$ cat config.mk
export PLATFORM = asap7
export DESIGN_NAME = stc_b_dn_sched
export DESIGN_NICKNAME = d
export VERILOG_FILES = /design/src/rtl/stc_pkg.sv /design/src/rtl/stc_lowbit_pick.sv /design/src/rtl/stc_b_dn_sched.sv
export SDC_FILE = /design/constraint.sdc
export NUM_CORES = 1
export LEC_CHECK = 0
export BUFFER_PORTS_ARGS = -buffer_cell BUFx3_ASAP7_75t_R
export CELL_PAD_IN_SITES_DETAIL_PLACEMENT = 1
export CELL_PAD_IN_SITES_GLOBAL_PLACEMENT = 1
export CORE_ASPECT_RATIO = 1.2
export CORE_UTILIZATION = 30
export CORNER = BC
export CTS_CLUSTER_DIAMETER = 30
export DETAILED_ROUTE_END_ITERATION = 8
export GPL_TIMING_DRIVEN = 0
export PLACE_DENSITY_LB_ADDON = 0.1
export SYNTH_ARGS = -nofsm -noshare
export SYNTH_HDL_FRONTEND = slang
export SYNTH_SLANG_ARGS = --single-unit
$ cat constraint.sdc
# times in ps, capacitances in fF
create_clock -name clk -period 420 [get_ports clk]
set_input_delay 21 -clock clk [delete_from_list [all_inputs] [get_ports clk]]
set_output_delay 21 -clock clk [all_outputs]
set_load 2 [all_outputs]
$ cat src/rtl/stc_pkg.sv
// stc_pkg: shared types and defaults for the stc B-side scheduler and distribution network
package stc_pkg;

    localparam int K_DEF    = 16;
    localparam int N_PE_DEF = 4;

    typedef enum logic {IDLE, ISSUE} state_t;

    function automatic int clog2(input int n);
        int r;
        r = 0;
        while ((1 << r) < n) r++;
        return r;
    endfunction

endpackage

$ cat src/rtl/stc_lowbit_pick.sv
// stc_lowbit_pick: picks the N_PE lowest set-bit indices of a vector and returns what is left
module stc_lowbit_pick #(
    parameter int K      = 16,
    parameter int DW_COL = 4,
    parameter int N_PE   = 4
) (
    input  logic [K-1:0]           vec,
    output logic [N_PE*DW_COL-1:0] cols,
    output logic [N_PE-1:0]        vld,
    output logic [K-1:0]           rest
);

    // peel the lowest set bit once per lane so indices ascend with lane number
    always_comb begin
        logic [K-1:0] v;
        v    = vec;
        cols = '0;
        vld  = '0;
        for (int j = 0; j < N_PE; j++) begin
            vld[j] = |v;
            for (int i = K - 1; i >= 0; i--)
                if (v[i]) cols[j*DW_COL +: DW_COL] = DW_COL'(i);
            v = v & (v - K'(1));
        end
        rest = v;
    end

endmodule

$ cat src/rtl/stc_b_dn_sched.sv
// stc_b_dn_sched: compacts a nonzero-column mask into ascending index beats for stc_B_DN
module stc_b_dn_sched
    import stc_pkg::*;
#(
    parameter int K      = K_DEF,
    parameter int DW_COL = clog2(K),
    parameter int N_PE   = N_PE_DEF
) (
    input  logic                   clk,
    input  logic                   reset,
    input  logic                   in_valid,
    output logic                   in_ready,
    input  logic [K-1:0]           in_mask,
    output logic                   out_valid,
    input  logic                   out_ready,
    output logic [N_PE*DW_COL-1:0] out_cols,
    output logic [N_PE-1:0]        out_lane_vld,
    output logic                   out_last,
    output logic [DW_COL-1:0]      out_beat,
    output logic                   busy
);

    state_t              state, state_nx;
    logic [K-1:0]        rem, rem_nx, rest;
    logic [DW_COL-1:0]   beat, beat_nx;
    logic                live;

    stc_lowbit_pick #(.K(K), .DW_COL(DW_COL), .N_PE(N_PE)) u_pick (
        .vec  (rem),
        .cols (out_cols),
        .vld  (out_lane_vld),
        .rest (rest)
    );

    // nothing left after this beat's picks means this is the final beat
    assign busy      = state == ISSUE;
    assign out_valid = busy;
    assign out_last  = busy && rest == '0;
    assign out_beat  = beat;
    assign in_ready  = live && (!busy || (out_last && out_ready));

    // next mask load, beat advance, or drop back to idle
    always_comb begin
        state_nx = state;
        rem_nx   = rem;
        beat_nx  = beat;
        if (in_valid && in_ready) begin
            state_nx = ISSUE;
            rem_nx   = in_mask;
            beat_nx  = '0;
        end else if (busy && out_ready) begin
            state_nx = out_last ? IDLE : ISSUE;
            rem_nx   = out_last ? '0 : rest;
            beat_nx  = out_last ? '0 : beat + 1'b1;
        end
    end

    // state registers; live keeps in_ready low until the first edge after reset
    always_ff @(posedge clk or negedge reset) begin
        if (!reset) begin
            state <= IDLE;
            rem   <= '0;
            beat  <= '0;
            live  <= 1'b0;
        end else begin
            state <= state_nx;
            rem   <= rem_nx;
            beat  <= beat_nx;
            live  <= 1'b1;
        end
    end

endmodule

**Word-level counts from Yosys, hierarchy flattened**

Cells that the tools add are included.

- Mux-type cells: 73
- Bitwise gates (word level): 4
- $add $sub $neg: 5
- Reduce and logical (&&, ||, !) cells: 13

Operators with widths:

| cell | number |
|---|---|
| 4-bit two-way mux | 67 |
| 16-bit bitwise AND | 4 |
| 16-bit OR reduction | 4 |
| 16-bit by 1-bit subtractor with 16-bit output (second input constant) | 4 |
| 16-bit two-way mux | 3 |
| 16-bit logical NOT | 1 |
| 1-bit logical AND | 5 |
| 4-bit by 1-bit adder with 4-bit output (second input constant) | 1 |
| 1-bit two-way mux | 3 |
| 2-bit nonzero test | 1 |
| 1-bit logical NOT | 1 |
| 1-bit logical OR | 1 |

- Input bits: 20
- Output and inout bits: 28
- Bits in registers: 22

**Depth between registers and ports, before layout**

Gate-level depths: netlist (run 1).

- Depth after elaboration: 22
- Depth in mapped cells: 16

**Cells and area by module**

From an unflattened synthesis (run 1), not the netlist that was laid out.

- Cell total of the unflattened synthesis: 354
- Area total of the unflattened synthesis: 41.174 um^2

Modules (own cells, without submodules):

| module | area an instance (um^2) | instances | cells each |
|---|---|---|---|
| stc_lowbit_pick | 24.261 | 1 | 249 |
| stc_b_dn_sched | 16.913 | 1 | 105 |

**Worst setup path after synthesis (run 1)**

Ideal clock, no wire load.

- Path kind: reg-to-reg
- Start: register rem[3]
- End: register rem[10]
- Path buffers: 4
- Arrival time: 364.6 ps
- Clock period less this slack: 379.3 ps
- Stages on the path, launching flop included: 15
- Setup time: 14.6 ps
- Path slack: 40.7 ps
- Required time: 405.4 ps
- Cell sequence: DFFASRHQNx1 > BUFx6f > AND4x1 > BUFx3 > AO21x1 > AND5x2 > AO21x1 > BUFx6f > AO21x1 > AND4x1 > AO21x1 > AND4x1 > AND5x2 > BUFx2 > OA22x2

- Cells in the longest elaborated chain, start to end: 15
- Elaborated cells on any way between the ends: 18
- Classes of those cells: add/sub: 4; mux: 3; bitwise: 4; reduce/logical: 7

RTL lines:

| what | RTL line | source |
|---|---|---|
| start: declaration | stc_b_dn_sched.sv:24 | `logic [K-1:0] rem, rem_nx, rest;` |
| start signal: assignment | stc_b_dn_sched.sv:67 | `rem <= rem_nx;` |
| 16-bit by 1-bit subtractor with 16-bit output | stc_lowbit_pick.sv:23 | `v = v & (v - K'(1));` |
| 16-bit bitwise AND * | stc_lowbit_pick.sv:23 |  |
| 16-bit by 1-bit subtractor with 16-bit output | stc_lowbit_pick.sv:23 |  |
| 16-bit bitwise AND * | stc_lowbit_pick.sv:23 |  |
| 16-bit by 1-bit subtractor with 16-bit output | stc_lowbit_pick.sv:23 |  |
| 16-bit bitwise AND * | stc_lowbit_pick.sv:23 |  |
| 16-bit by 1-bit subtractor with 16-bit output | stc_lowbit_pick.sv:23 |  |
| 16-bit bitwise AND * | stc_lowbit_pick.sv:23 |  |
| 16-bit logical NOT | stc_b_dn_sched.sv:38 | `assign out_last = busy && rest == '0;` |
| 1-bit logical AND | stc_b_dn_sched.sv:38 |  |
| 1-bit logical AND | stc_b_dn_sched.sv:40 | `assign in_ready = live && (!busy \|\| (out_last && out_ready));` |
| 1-bit logical OR | stc_b_dn_sched.sv:40 |  |
| 1-bit logical AND | stc_b_dn_sched.sv:40 |  |
| 1-bit logical AND | stc_b_dn_sched.sv:47 | `if (in_valid && in_ready) begin` |
| 16-bit two-way mux or 2-bit nonzero test (tied branches) | -- |  |

Every way passes the cells marked *; elsewhere a longest branch is shown, timed or not. The select of a mux whose other input is x is not followed.
A chain may end at the register's enable or synchronous reset.

**Worst setup path in the final report (run 1)**

- Start: register rem[3]
- End: output port in_ready

- Cells in the longest elaborated chain, start to end: 13

RTL lines:

| what | RTL line | source |
|---|---|---|
| 16-bit by 1-bit subtractor with 16-bit output | stc_lowbit_pick.sv:23 |  |
| 16-bit bitwise AND * | stc_lowbit_pick.sv:23 |  |
| 16-bit by 1-bit subtractor with 16-bit output | stc_lowbit_pick.sv:23 |  |
| 16-bit bitwise AND * | stc_lowbit_pick.sv:23 |  |
| 16-bit by 1-bit subtractor with 16-bit output | stc_lowbit_pick.sv:23 |  |
| 16-bit bitwise AND * | stc_lowbit_pick.sv:23 |  |
| 16-bit by 1-bit subtractor with 16-bit output | stc_lowbit_pick.sv:23 |  |
| 16-bit bitwise AND * | stc_lowbit_pick.sv:23 |  |
| 16-bit logical NOT * | stc_b_dn_sched.sv:38 |  |
| 1-bit logical AND * | stc_b_dn_sched.sv:38 |  |
| 1-bit logical AND * | stc_b_dn_sched.sv:40 |  |
| 1-bit logical OR * | stc_b_dn_sched.sv:40 |  |
| 1-bit logical AND * | stc_b_dn_sched.sv:40 |  |
| end: declaration | stc_b_dn_sched.sv:12 | `output logic in_ready,` |

Every way passes the cells marked *; elsewhere a longest branch is shown, timed or not.

==> results.txt, run 1 <==
The clock net in this run drives a total of 22 sinks. The tree is rooted in a BUFx4_ASAP7_75t_R. The number of violations reported at the end of detailed-routing iteration 0 is 51. Traced cell by cell, the critical path runs through BUFx6f -> AND4x2 -> BUFx6f -> AO21x1 -> AND5x2 -> AO21x1 -> BUFx6f -> AO21x2 -> AND4x2 -> AO21x2 -> AND4x2 -> AND2x4 -> AO21x1 -> AND2x2 -> BUFx3. Dividing the detail-routed wire length by the instance count gives 2.02 um. The area added between synthesis and finish is 29.2%.

Across the whole layout, storage elements account for 8.34 um^2. STA classifies the critical path endpoint as a primary output. The number of buffer and inverter instances along the worst setup path came out at 4.

In the final design database the tool counted 548 nets. The post-placement setup slack came out at 4.32 ps. The peak clock frequency supported by timing came out at 2410 MHz. The die is 15.5 um tall. The most used flip-flop cell after synthesis is DFFASRHQNx1_ASAP7_75t_R. The placeable core region came out at 148 um^2. The fraction of layout cells with a size suffix above 1 is 0.532. Global routing finished with a remaining overflow of 0. The H-tree depth reported by CTS is 1.

The final layout contains routed wiring with a total length of 1.26 mm. The transition at the pin with the smallest max-transition slack is 76.9 ps. The congestion estimate from routability-driven global placement came to 0.540. Counting instances, the worst hold path has a depth of 3. The detail-routed via count per cell came out at 6.54. The logic depth of the worst path, buffers included is 15. The tool flagged a number of max-cap violations equal to 0. The CTS tree is done.

The total placed cells including tap cells came out at 568. The initial core utilization came out at 0.307. The average instance in the mapped netlist occupies 0.113 um^2. The top cell types in the final layout, fill and taps aside, are BUFx3_ASAP7_75t_R (82), INVx1_ASAP7_75t_R (51), AO21x1_ASAP7_75t_R (43). Of the post-synthesis cell area, the dominant cell type holds 0.184.

The initialized floorplan defines 49 standard-cell rows. The maximum clock skew at final layout came out at 1.99 ps. The count of buffers added on input and output ports is 46. The layout has 1035 filler cells. No sink is reached through more buffers than the 2 on the longest clock path. The number of diodes added for antenna fixing is 0. The total number of vias is 4081. Setup repair after global routing could not meet its margin everywhere. The source-to-sink clock delay at the later pin of the worst-skew pair is 40 ps. In this run, CTS created clock tree buffers numbering 3. The count of nets left with antenna violations once routing finished came out at 0.

Counting every instance in the synthesized netlist gives 402. The I/O pin total came out at 48. The HPWL after detailed placement is 1.01 mm.

The run finished with clean final reports. In this run the worst path has a maximum fanout of 8. The final cell count without fillers is 624.

The cell with the biggest individual delay on the critical path is DFFASRHQNx1_ASAP7_75t_R. The final critical-path required period is 415 ps. The clock edge transition at the registers on the reported setup and hold paths is 17 ps. The required arrival time at the worst endpoint came out at 399 ps.

The chip width is 13.2 um. After synthesis, the share of flip-flops with an asynchronous set or reset is 1.00. The top cell family by delay on the critical path is simple AND/OR/NAND/NOR gates. The count of cells along the worst register-to-register path is 15. The worst hold path belongs to the class in -> reg. After detailed routing, the number of remaining DRC violations is 0.

The total track usage came out at 0.0742. The wire length of the first global-routing pass is 2.00 mm. The number of global-route vias before repair came out at 3957. The delay contributed by the slowest stage of the critical path is 47 ps. The summed instance area of the synthesized netlist came out at 45.3 um^2. The biggest area contributor in the post-synthesis netlist is DFFASRHQNx1_ASAP7_75t_R.

Data on the critical path arrives at its endpoint at 394 ps. Leaving out fill and tap cells, the most frequent cell in the layout is BUFx3_ASAP7_75t_R. Ranked by total cell area, the synthesized netlist is headed by DFFASRHQNx1_ASAP7_75t_R (18%), AO21x1_ASAP7_75t_R (9.1%), OA21x2_ASAP7_75t_R (7.4%). The multi-input combinational cell area came out at 32.0 um^2.

The number of warnings reported in the yosys synthesis log came out at 1. The number of max-slew violations in the final report is 0. Headroom to the max-slew limit came out at 0.760.

The proportion of synthesized chip area in sequential cells is 0.184. STA classifies the critical path startpoint as a register. The final clock period utilization by the worst path came out at 0.989.

The slack of the critical path is 4.72 ps. The number of failing setup endpoints in the final timing report came out at 0. The worst setup path is of the reg -> out kind. In this run, synthesis produced a sequential element count of 22. The floorplan die area is 204 um^2. The first-pass iteration count of the detailed router is 3. The hold violation total from the final report is 0. The number of distinct standard cells referenced by the synthesized netlist is 33. The largest net degree at the start of global routing is 23.
[synth_stat cells, types with 7 or more instances]
cell,number
AND2x2_ASAP7_75t_R,20
AND3x1_ASAP7_75t_R,19
AND4x1_ASAP7_75t_R,9
AO21x1_ASAP7_75t_R,47
AO31x2_ASAP7_75t_R,7
BUFx2_ASAP7_75t_R,24
DFFASRHQNx1_ASAP7_75t_R,22
INVx1_ASAP7_75t_R,51
MAJx2_ASAP7_75t_R,16
NAND2x1_ASAP7_75t_R,19
OA211x2_ASAP7_75t_R,20
OA21x2_ASAP7_75t_R,33
OA22x2_ASAP7_75t_R,14
OAI21x1_ASAP7_75t_R,8
OR2x2_ASAP7_75t_R,14
OR3x1_ASAP7_75t_R,26
[timing repair]
item / in CTS / in global routing
endpoints found under the setup margin: 6 / 16
gates resized for setup: 10 / 12
hold endpoints to repair: 39 / 0
setup buffers: 18 / 16
pin swaps: 10 / 20
cloned: 0 / 1
hold buffers: 19 / 0
[logic make-up (layout without fill, tap and decap cells)]
family,count (synthesis),count (layout),synth area share
flops,22,22,0.184
xor+xnor,3,3,0.0106
simple gates,120,120,0.247
fa+ha+maj,16,16,0.0463
buf+inv,86,188,0.115
compound gates,154,154,0.395
other cells,1,23,0.000965
[sequential cells by signal, summed over array words and instances, names as in the netlist]
name	flops
rem	16
out_beat	4
busy	1
live	1
[routing by layer]
| layer | vias to the layer above | global-route usage | part of all wire | routed length (um) |
|---|---|---|---|---|
| M4 | 23 | 0.00927 | 0.039 | 49 |
| M6 | 0 | 0 | 0 | 0 |
| M5 | 0 | 0.0153 | 0.021 | 26 |
| M7 | - | 0 | 0 | 0 |
| M1 | 1667 | - | - | - |
| M2 | 2270 | 0.171 | 0.42 | 532 |
| M3 | 121 | 0.161 | 0.52 | 651 |
[worst paths after layout]
kind,from,endpoint,slack [ps]
max reg2reg,rem[3],rem[12],14
min,in_mask[1],rem[1],3
min reg2reg,out_beat[3],out_beat[3],40
max in group asynchronous,reset,live,391
max,rem[3],in_ready,5
min in group asynchronous,reset,rem[14],10
[final cells by class]
cell class,instances,area share
buffer,34,0.0560
clock buffer,3,0.00523
inverter,51,0.0381
multi-input combinational,293,0.547
sequential,22,0.142
tap,98,0.0488
tie,23,0.0172
timing repair buffer,100,0.146
[worst reg2reg max path, stage delays in order, from the launching register on]
cell and delay [ps]:
DFFASRHQNx1_ASAP7_75t_R 47, BUFx6f_ASAP7_75t_R 16, AND4x2_ASAP7_75t_R 30, BUFx6f_ASAP7_75t_R 16, AO21x1_ASAP7_75t_R 17, AND5x2_ASAP7_75t_R 32
OA21x2_ASAP7_75t_R 27, AND4x2_ASAP7_75t_R 36, BUFx3_ASAP7_75t_R 18, NAND2x2_ASAP7_75t_R 8, OAI21x1_ASAP7_75t_R 17, MAJx2_ASAP7_75t_R 28
BUFx3_ASAP7_75t_R 17, AND5x2_ASAP7_75t_R 35, BUFx2_ASAP7_75t_R 27, OA22x2_ASAP7_75t_R 21
[stage by stage]
stage               utilization  setup TNS [ps]  hold slack, ps  instance area [um^2]
finish                    0.396               0            2.60                  58.6
detailed placement        0.360               0            26.4                  53.2
floorplan                     -               0            4.10                  46.3
CTS                       0.384           -1.97            2.41                  56.8
global route              0.396           -9.24            1.79                  58.6
global placement          0.360               0            25.9                  53.2
Power of run 1 is not shown: default switching activity piles up to over one toggle a cycle in this logic, so the estimate is an artifact.
==> inputs of run 2 (changes only) <==
--- a/config.mk
+++ b/config.mk
@@ -11,6 +11,7 @@
 export CORE_ASPECT_RATIO = 1.2
 export CORE_UTILIZATION = 30
 export CORNER = BC
+export CTS_BUF_LIST = BUFx2_ASAP7_75t_R
 export CTS_CLUSTER_DIAMETER = 30
 export DETAILED_ROUTE_END_ITERATION = 8
 export GPL_TIMING_DRIVEN = 0
==> results.txt, run 2 (synthesis gave the netlist of run 1 again) <==
The final setup TNS came out at 0 ps. The die covers 204 um^2. Leaving out fill and tap cells, the most frequent cells in the layout are BUFx3_ASAP7_75t_R (82), INVx1_ASAP7_75t_R (51), BUFx2_ASAP7_75t_R (43), AO21x1_ASAP7_75t_R (43), OA21x2_ASAP7_75t_R (33).

The placeable core region came out at 148 um^2. The kind of start point of the critical path is a register. The number of stages on the worst hold path came out at 3. The maximum root-to-sink buffer count is 2.

The peak clock frequency supported by timing is 2420 MHz. The leading cell type in the layout, fill and taps excluded is BUFx3_ASAP7_75t_R. The hold violation total from the final report came out at 0.

The number of sinks driven by the clock tree is 22. The capture instance of the worst register-to-register path is rem[11]. The worst max-slew margin expressed relative to the limit is 0.763. The count of cells along the worst register-to-register path is 15. The largest net degree at the start of global routing is 23.

The first detailed-routing pass took 4 iterations. At the end of routability-driven placement, the weighted congestion stood at 0.540. The number of global-route vias before repair came out at 3955. After the last flow step, the layout net total stands at 547. The multi-input combinational cell area came out at 32.0 um^2.

The type of destination of the critical path is a primary output. In this run the number of H-tree levels came out at 1. rem holds more flip-flops than any other register.

The wire length of the first global-routing pass came out at 2.00 mm. The total track usage is 0.0743. Counting the fill cells in the layout gives 1029. The total number of vias is 4078.

The number of violations reported at the end of detailed-routing iteration 0 came out at 82. The HPWL after detailed placement is 1.01 mm. The clock edge transition at the registers on the reported setup and hold paths is 27 ps. The detail-routed via count per cell is 6.55. The count of max-cap constraint violations came out at 0. The arrival time reported for the critical path endpoint is 392 ps. The critical path in this run is classified as reg -> out.

The startpoint identified for the worst hold timing path is in_mask[1]. The required arrival time at the worst endpoint came out at 399 ps. The initial core utilization came out at 0.307. The critical path goes through BUFx6f -> AND4x2 -> BUFx6f -> AO21x1 -> AND5x2 -> AO21x1 -> BUFx6f -> AO21x2 -> AND4x2 -> AO21x2 -> AND4x2 -> AND2x4 -> AO21x1 -> AND2x2 -> BUFx3. Counting I/O delays and the setup requirement, the final critical path takes 413 ps. For this block, the routed nets add up to 1.26 mm of wire. The source-to-sink clock delay at the later pin of the worst-skew pair came out at 36 ps.

The transition at the pin with the smallest max-transition slack came out at 75.7 ps. The delay contributed by the slowest stage of the critical path is 49 ps. The top cell family by delay on the critical path is simple AND/OR/NAND/NOR gates. Of all nets on the critical path, the largest fanout is 8. The total DRC errors in the routed layout came out at 0. The area added between synthesis and finish is 28.7%. The critical path contains buffers and inverters numbering 4 combined.

The path with the worst hold slack has its endpoint at rem[1]. The wire length per cell came out at 2.02 um. In the final layout, the share of cells above drive strength 1 is 0.530. The area taken by flip-flops and latches came out at 8.34 um^2.

The chip width is 13.2 um. The path class of the tightest hold or removal check is in -> reg. Setup repair after global routing could not meet its margin everywhere. The placed standard-cell area came out at 53.2 um^2.

The register with the most flip-flops in the layout has 16 of them. The cell with the biggest individual delay on the critical path is DFFASRHQNx1_ASAP7_75t_R. The finished cells cover 58.3 um^2.

The cell sitting at the root of the clock tree is a BUFx2_ASAP7_75t_R. The number of max-slew violations in the final report was 0. The number of failing setup endpoints in the final timing report came out at 0. The worst-case hold slack is 4.65 ps.

The CTS tree is done. The placement row count came out at 49. The maximum clock skew at final layout came out at 2.98 ps. The repair_antennas step left the layout with diodes totalling 0. For this run the aggregate overflow at the end of global routing stands at 0. In this run the vertical extent of the chip is 15.5 um. The post-detailed-route count of antenna-violating nets is 0. Dividing the final minimum period by the clock period gives 0.984. The I/O pin total is 48. The worst register-to-register path has a setup slack of 13 ps. The quantity of I/O buffers inserted on ports came out at 46. The flow ran to the end, and the final reports show no timing, DRC or antenna violations. The startpoint identified for the worst register-to-register timing path is rem[3].

Buffers inserted during clock tree synthesis total 3.
==> run 2: cell count changes in the layout (fill, tap and decap cells not counted) <==
cell                 previous run  this run
BUFx2_ASAP7_75t_R              40        43
BUFx4_ASAP7_75t_R               3         0
AO221x1_ASAP7_75t_R             5         6
AO221x2_ASAP7_75t_R             1         0
BUFx6f_ASAP7_75t_R             11        10
==> run 2: cell type report <==
class	instances	share of cell area
plain buffers	34	0.0563
clock buffers	3	0.00375
inverters	51	0.0383
multi-input cells	293	0.549
flip-flops and latches	22	0.143
well taps	98	0.0490
tie cells	23	0.0172
repair buffers	99	0.144
==> run 2: how the worst max path moves through the flow <==
stage	startpoint	endpoint	slack (ps)	cells past startpoint
floorplan	rem[3]	rem[10]	41	14
global placement	rem[3]	rem[14]	4	14
detailed placement	rem[3]	rem[14]	4	14
CTS	rem[1]	in_ready	0.03	15
global route	rem[3]	in_ready	-6	15
finish	rem[3]	in_ready	7	15
==> run 2: per-layer routing <==
layer / vias up / global-route usage / wire length [um]
M7: - / 0 / 0
M3: 118 / 0.160 / 649
M2: 2270 / 0.171 / 525
M6: 0 / 0 / 0
M1: 1665 / - / -
M5: 0 / 0.0165 / 27
M4: 25 / 0.00927 / 57
==> run 2: worst reg2reg max path, stage by stage (launching register included) <==
cell and delay (ps):
DFFASRHQNx1_ASAP7_75t_R 49, BUFx6f_ASAP7_75t_R 16, AND4x2_ASAP7_75t_R 30, BUFx6f_ASAP7_75t_R 16, AO21x1_ASAP7_75t_R 17, AND5x2_ASAP7_75t_R 32
AO21x1_ASAP7_75t_R 21, BUFx6f_ASAP7_75t_R 17, AO21x2_ASAP7_75t_R 18, AND4x2_ASAP7_75t_R 31, AO21x2_ASAP7_75t_R 19, AND4x2_ASAP7_75t_R 29
BUFx3_ASAP7_75t_R 17, AND5x2_ASAP7_75t_R 35, BUFx2_ASAP7_75t_R 27, OA22x2_ASAP7_75t_R 21
==> run 2: through the flow <==
stage               utilization  setup slack (ps)  cells
floorplan                     -              40.7    424
global placement          0.360              4.31    568
detailed placement        0.360              4.32    568
CTS                       0.384            0.0251    608
global route              0.394             -5.64    623
finish                    0.394              6.52    623
==> run 2: repair_timing <==
item                       4_1_cts  5_1_grt
hold buffers                    19        0
setup buffers                   18       15
pin swaps                       11       16
cloned                           0        1
resized for setup               11       10
hold endpoints to repair        39        0
setup endpoints to repair       11       18
Power of run 2 is left out for the same reason.
==> inputs of run 3 (changes only) <==
--- a/config.mk
+++ b/config.mk
@@ -9,6 +9,7 @@
 export CELL_PAD_IN_SITES_DETAIL_PLACEMENT = 1
 export CELL_PAD_IN_SITES_GLOBAL_PLACEMENT = 1
 export CORE_ASPECT_RATIO = 1.2
+export CORE_MARGIN = 2
 export CORE_UTILIZATION = 30
 export CORNER = BC
 export CTS_BUF_LIST = BUFx2_ASAP7_75t_R
==> results.txt, run 3 (synthesis gave the netlist of run 1 again) <==
The number of global-route vias before repair is 3978. The I/O pin total came out at 48. The tool flagged a number of max-cap violations equal to 0. After global routing the overflow that remains totals 0. The post-detailed-route count of antenna-violating nets came out at 0.

The HPWL after detailed placement is 1.06 mm. The die boundary height is 17.5 um. The clock edge transition at the registers on the reported setup and hold paths came out at 29 ps.

The number of buffer and inverter instances along the worst setup path is 4. The largest fanout on the critical path came out at 10. The kind of start point of the critical path is a register.

The wire length per cell is 2.11 um. At the end of routability-driven placement, the weighted congestion stood at 0.557. Walking the worst path, the cells encountered are BUFx6f -> AND4x2 -> BUFx6f -> AO21x1 -> AND5x2 -> AO21x1 -> BUFx6f -> AO21x2 -> AND4x1 -> AO21x2 -> AND4x2 -> AND2x4 -> AO21x1 -> AND2x2 -> BUFx3. The detail-routed via count per cell is 6.65.

The register with the most flip-flops in the layout has 16 of them. The peak clock frequency supported by timing came out at 2410 MHz. Compared with the post-synthesis result, the final layout area differs by 28.0%. After routing the design area is 58.0 um^2. The library cells used most frequently in the layout, excluding fill and tap cells, are BUFx3_ASAP7_75t_R (74), INVx1_ASAP7_75t_R (51), BUFx2_ASAP7_75t_R (44). Counting every sink on the clock net gives 22.

Along the worst hold path, the cell count comes to 3. The arrival time reported for the critical path endpoint came out at 394 ps. The number of buffers created by CTS is 3. The hold violation total from the final report was 0. The critical path crosses 15 cells after its start point. The critical path in this run is classified as reg -> out.

Setup repair after global routing could not meet its margin everywhere. The final critical-path required period is 415 ps. The count of cells along the worst register-to-register path is 15. The flow ran to the end, and the final reports show no timing, DRC or antenna violations. The cell with the biggest individual delay on the critical path is DFFASRHQNx1_ASAP7_75t_R.

Of the cells placed in the final design, the portion with a size suffix greater than 1 is 0.526. The worst hold path belongs to the class in -> reg. The delay contributed by the slowest stage of the critical path came out at 46 ps. The worst pin sits at a relative slew slack of 0.755. Data on the critical path is required at its endpoint by 399 ps. The routed design has 1.30 mm of wire. The largest net degree at the start of global routing is 23. The initial core utilization is 0.308.

At the end of the flow, the number of nets in the layout was 542. The register bank with the most flops is rem. The library cell used most frequently in the layout, excluding fill and tap cells, is BUFx3_ASAP7_75t_R. The transition at the pin with the smallest max-transition slack came out at 78.3 ps. The number of max-slew violations in the final report came out at 0. The wire length of the first global-routing pass came out at 2.00 mm.

The number of antenna diodes in the final layout is 0. The number of placed instances, taps included, is 568. The total track usage is 0.0582.

In this run the clock root is driven by a BUFx2_ASAP7_75t_R. The placement row count came out at 49. The maximum clock skew at final layout came out at 3.11 ps. The chip width is 15.2 um.

The source-to-sink clock delay at the later pin of the worst-skew pair is 36 ps. The total DRC errors in the routed layout is 0. Dividing the final minimum period by the clock period gives 0.987. The floorplan die area is 266 um^2. The first-pass iteration count of the detailed router is 3. After floorplanning, the core was sized to cover 147 um^2. The CTS tree is done. The final cell count without fillers came out at 619. On the critical path the largest part of the delay comes from simple AND/OR/NAND/NOR gates. The maximum root-to-sink buffer count came out at 2. Detailed routing inserted a total of 4116 vias. The worst setup path is captured at a primary output. In this run the number of H-tree levels came out at 1.

The number of violations reported at the end of detailed-routing iteration 0 came out at 102. The number of failing setup endpoints in the final timing report is 0. The placed standard-cell area is 53.2 um^2. The worst-case hold slack is 3.73 ps. Port buffering added 46 buffers.
-- run 3: cell count changes in the layout (fill, tap and decap cells not counted), sizes merged --
cell / delta
INV: +1
BUF: -5
-- run 3: stage by stage --
step / util / setup TNS (ps) / setup WS [ps]
floorplan: - / 0 / 40.7
global placement: 0.361 / 0 / 4.72
detailed placement: 0.361 / 0 / 4.68
CTS: 0.386 / -3.41 / -3.41
global route: 0.394 / -16.6 / -8.38
finish: 0.394 / 0 / 5.48
-- run 3: final timing paths --
path / to / slack (ps) / from
setup / recovery: in_ready / 5 / rem[2]
hold / removal: rem[1] / 4 / in_mask[1]
hold reg to reg: busy / 41 / live
min in group asynchronous: out_beat[3] / 9 / reset
setup reg to reg: rem[14] / 12 / rem[2]
max in group asynchronous: rem[3] / 388 / reset
-- run 3: worst register-to-register path, stage by stage (launching register included) --
cell and delay [ps]:
DFFASRHQNx1_ASAP7_75t_R 46, BUFx6f_ASAP7_75t_R 17, AND4x2_ASAP7_75t_R 34, BUFx6f_ASAP7_75t_R 16, AO21x1_ASAP7_75t_R 17, AND5x2_ASAP7_75t_R 33, AO21x1_ASAP7_75t_R 21, BUFx6f_ASAP7_75t_R 16
AO21x2_ASAP7_75t_R 18, AND4x1_ASAP7_75t_R 30, AO21x2_ASAP7_75t_R 21, AND4x2_ASAP7_75t_R 29, BUFx3_ASAP7_75t_R 17, AND5x2_ASAP7_75t_R 35, BUFx2_ASAP7_75t_R 27, OA22x2_ASAP7_75t_R 21
-- run 3: area by class of cell --
cell class              count  area, um^2
plain buffers              34        3.30
clock buffers               3       0.219
clock inverters             1      0.0583
fillers                   997        89.2
inverters                  51        2.23
multi-input cells         293        32.0
flip-flops and latches     22        8.34
well taps                  98        2.86
tie cells                  23        1.01
repair buffers             94        8.00
-- run 3: metal layers --
metal	vias to the layer above	track usage	routed length (um)
M3	124	0.128	676
M6	0	0	0
M5	0	0.0111	26
M2	2314	0.127	526
M1	1656	-	-
M4	22	0.0124	75
M7	-	0	0
-- run 3: repair_timing --
action | in CTS | in global routing
hold buffers | 19 | 0
setup buffers | 17 | 11
pin swaps | 11 | 19
hold endpoints to repair | 39 | 0
setup endpoints to repair | 11 | 17
resized for setup | 11 | 10
gates cloned | 0 | 1
Power of run 3 is left out for the same reason.
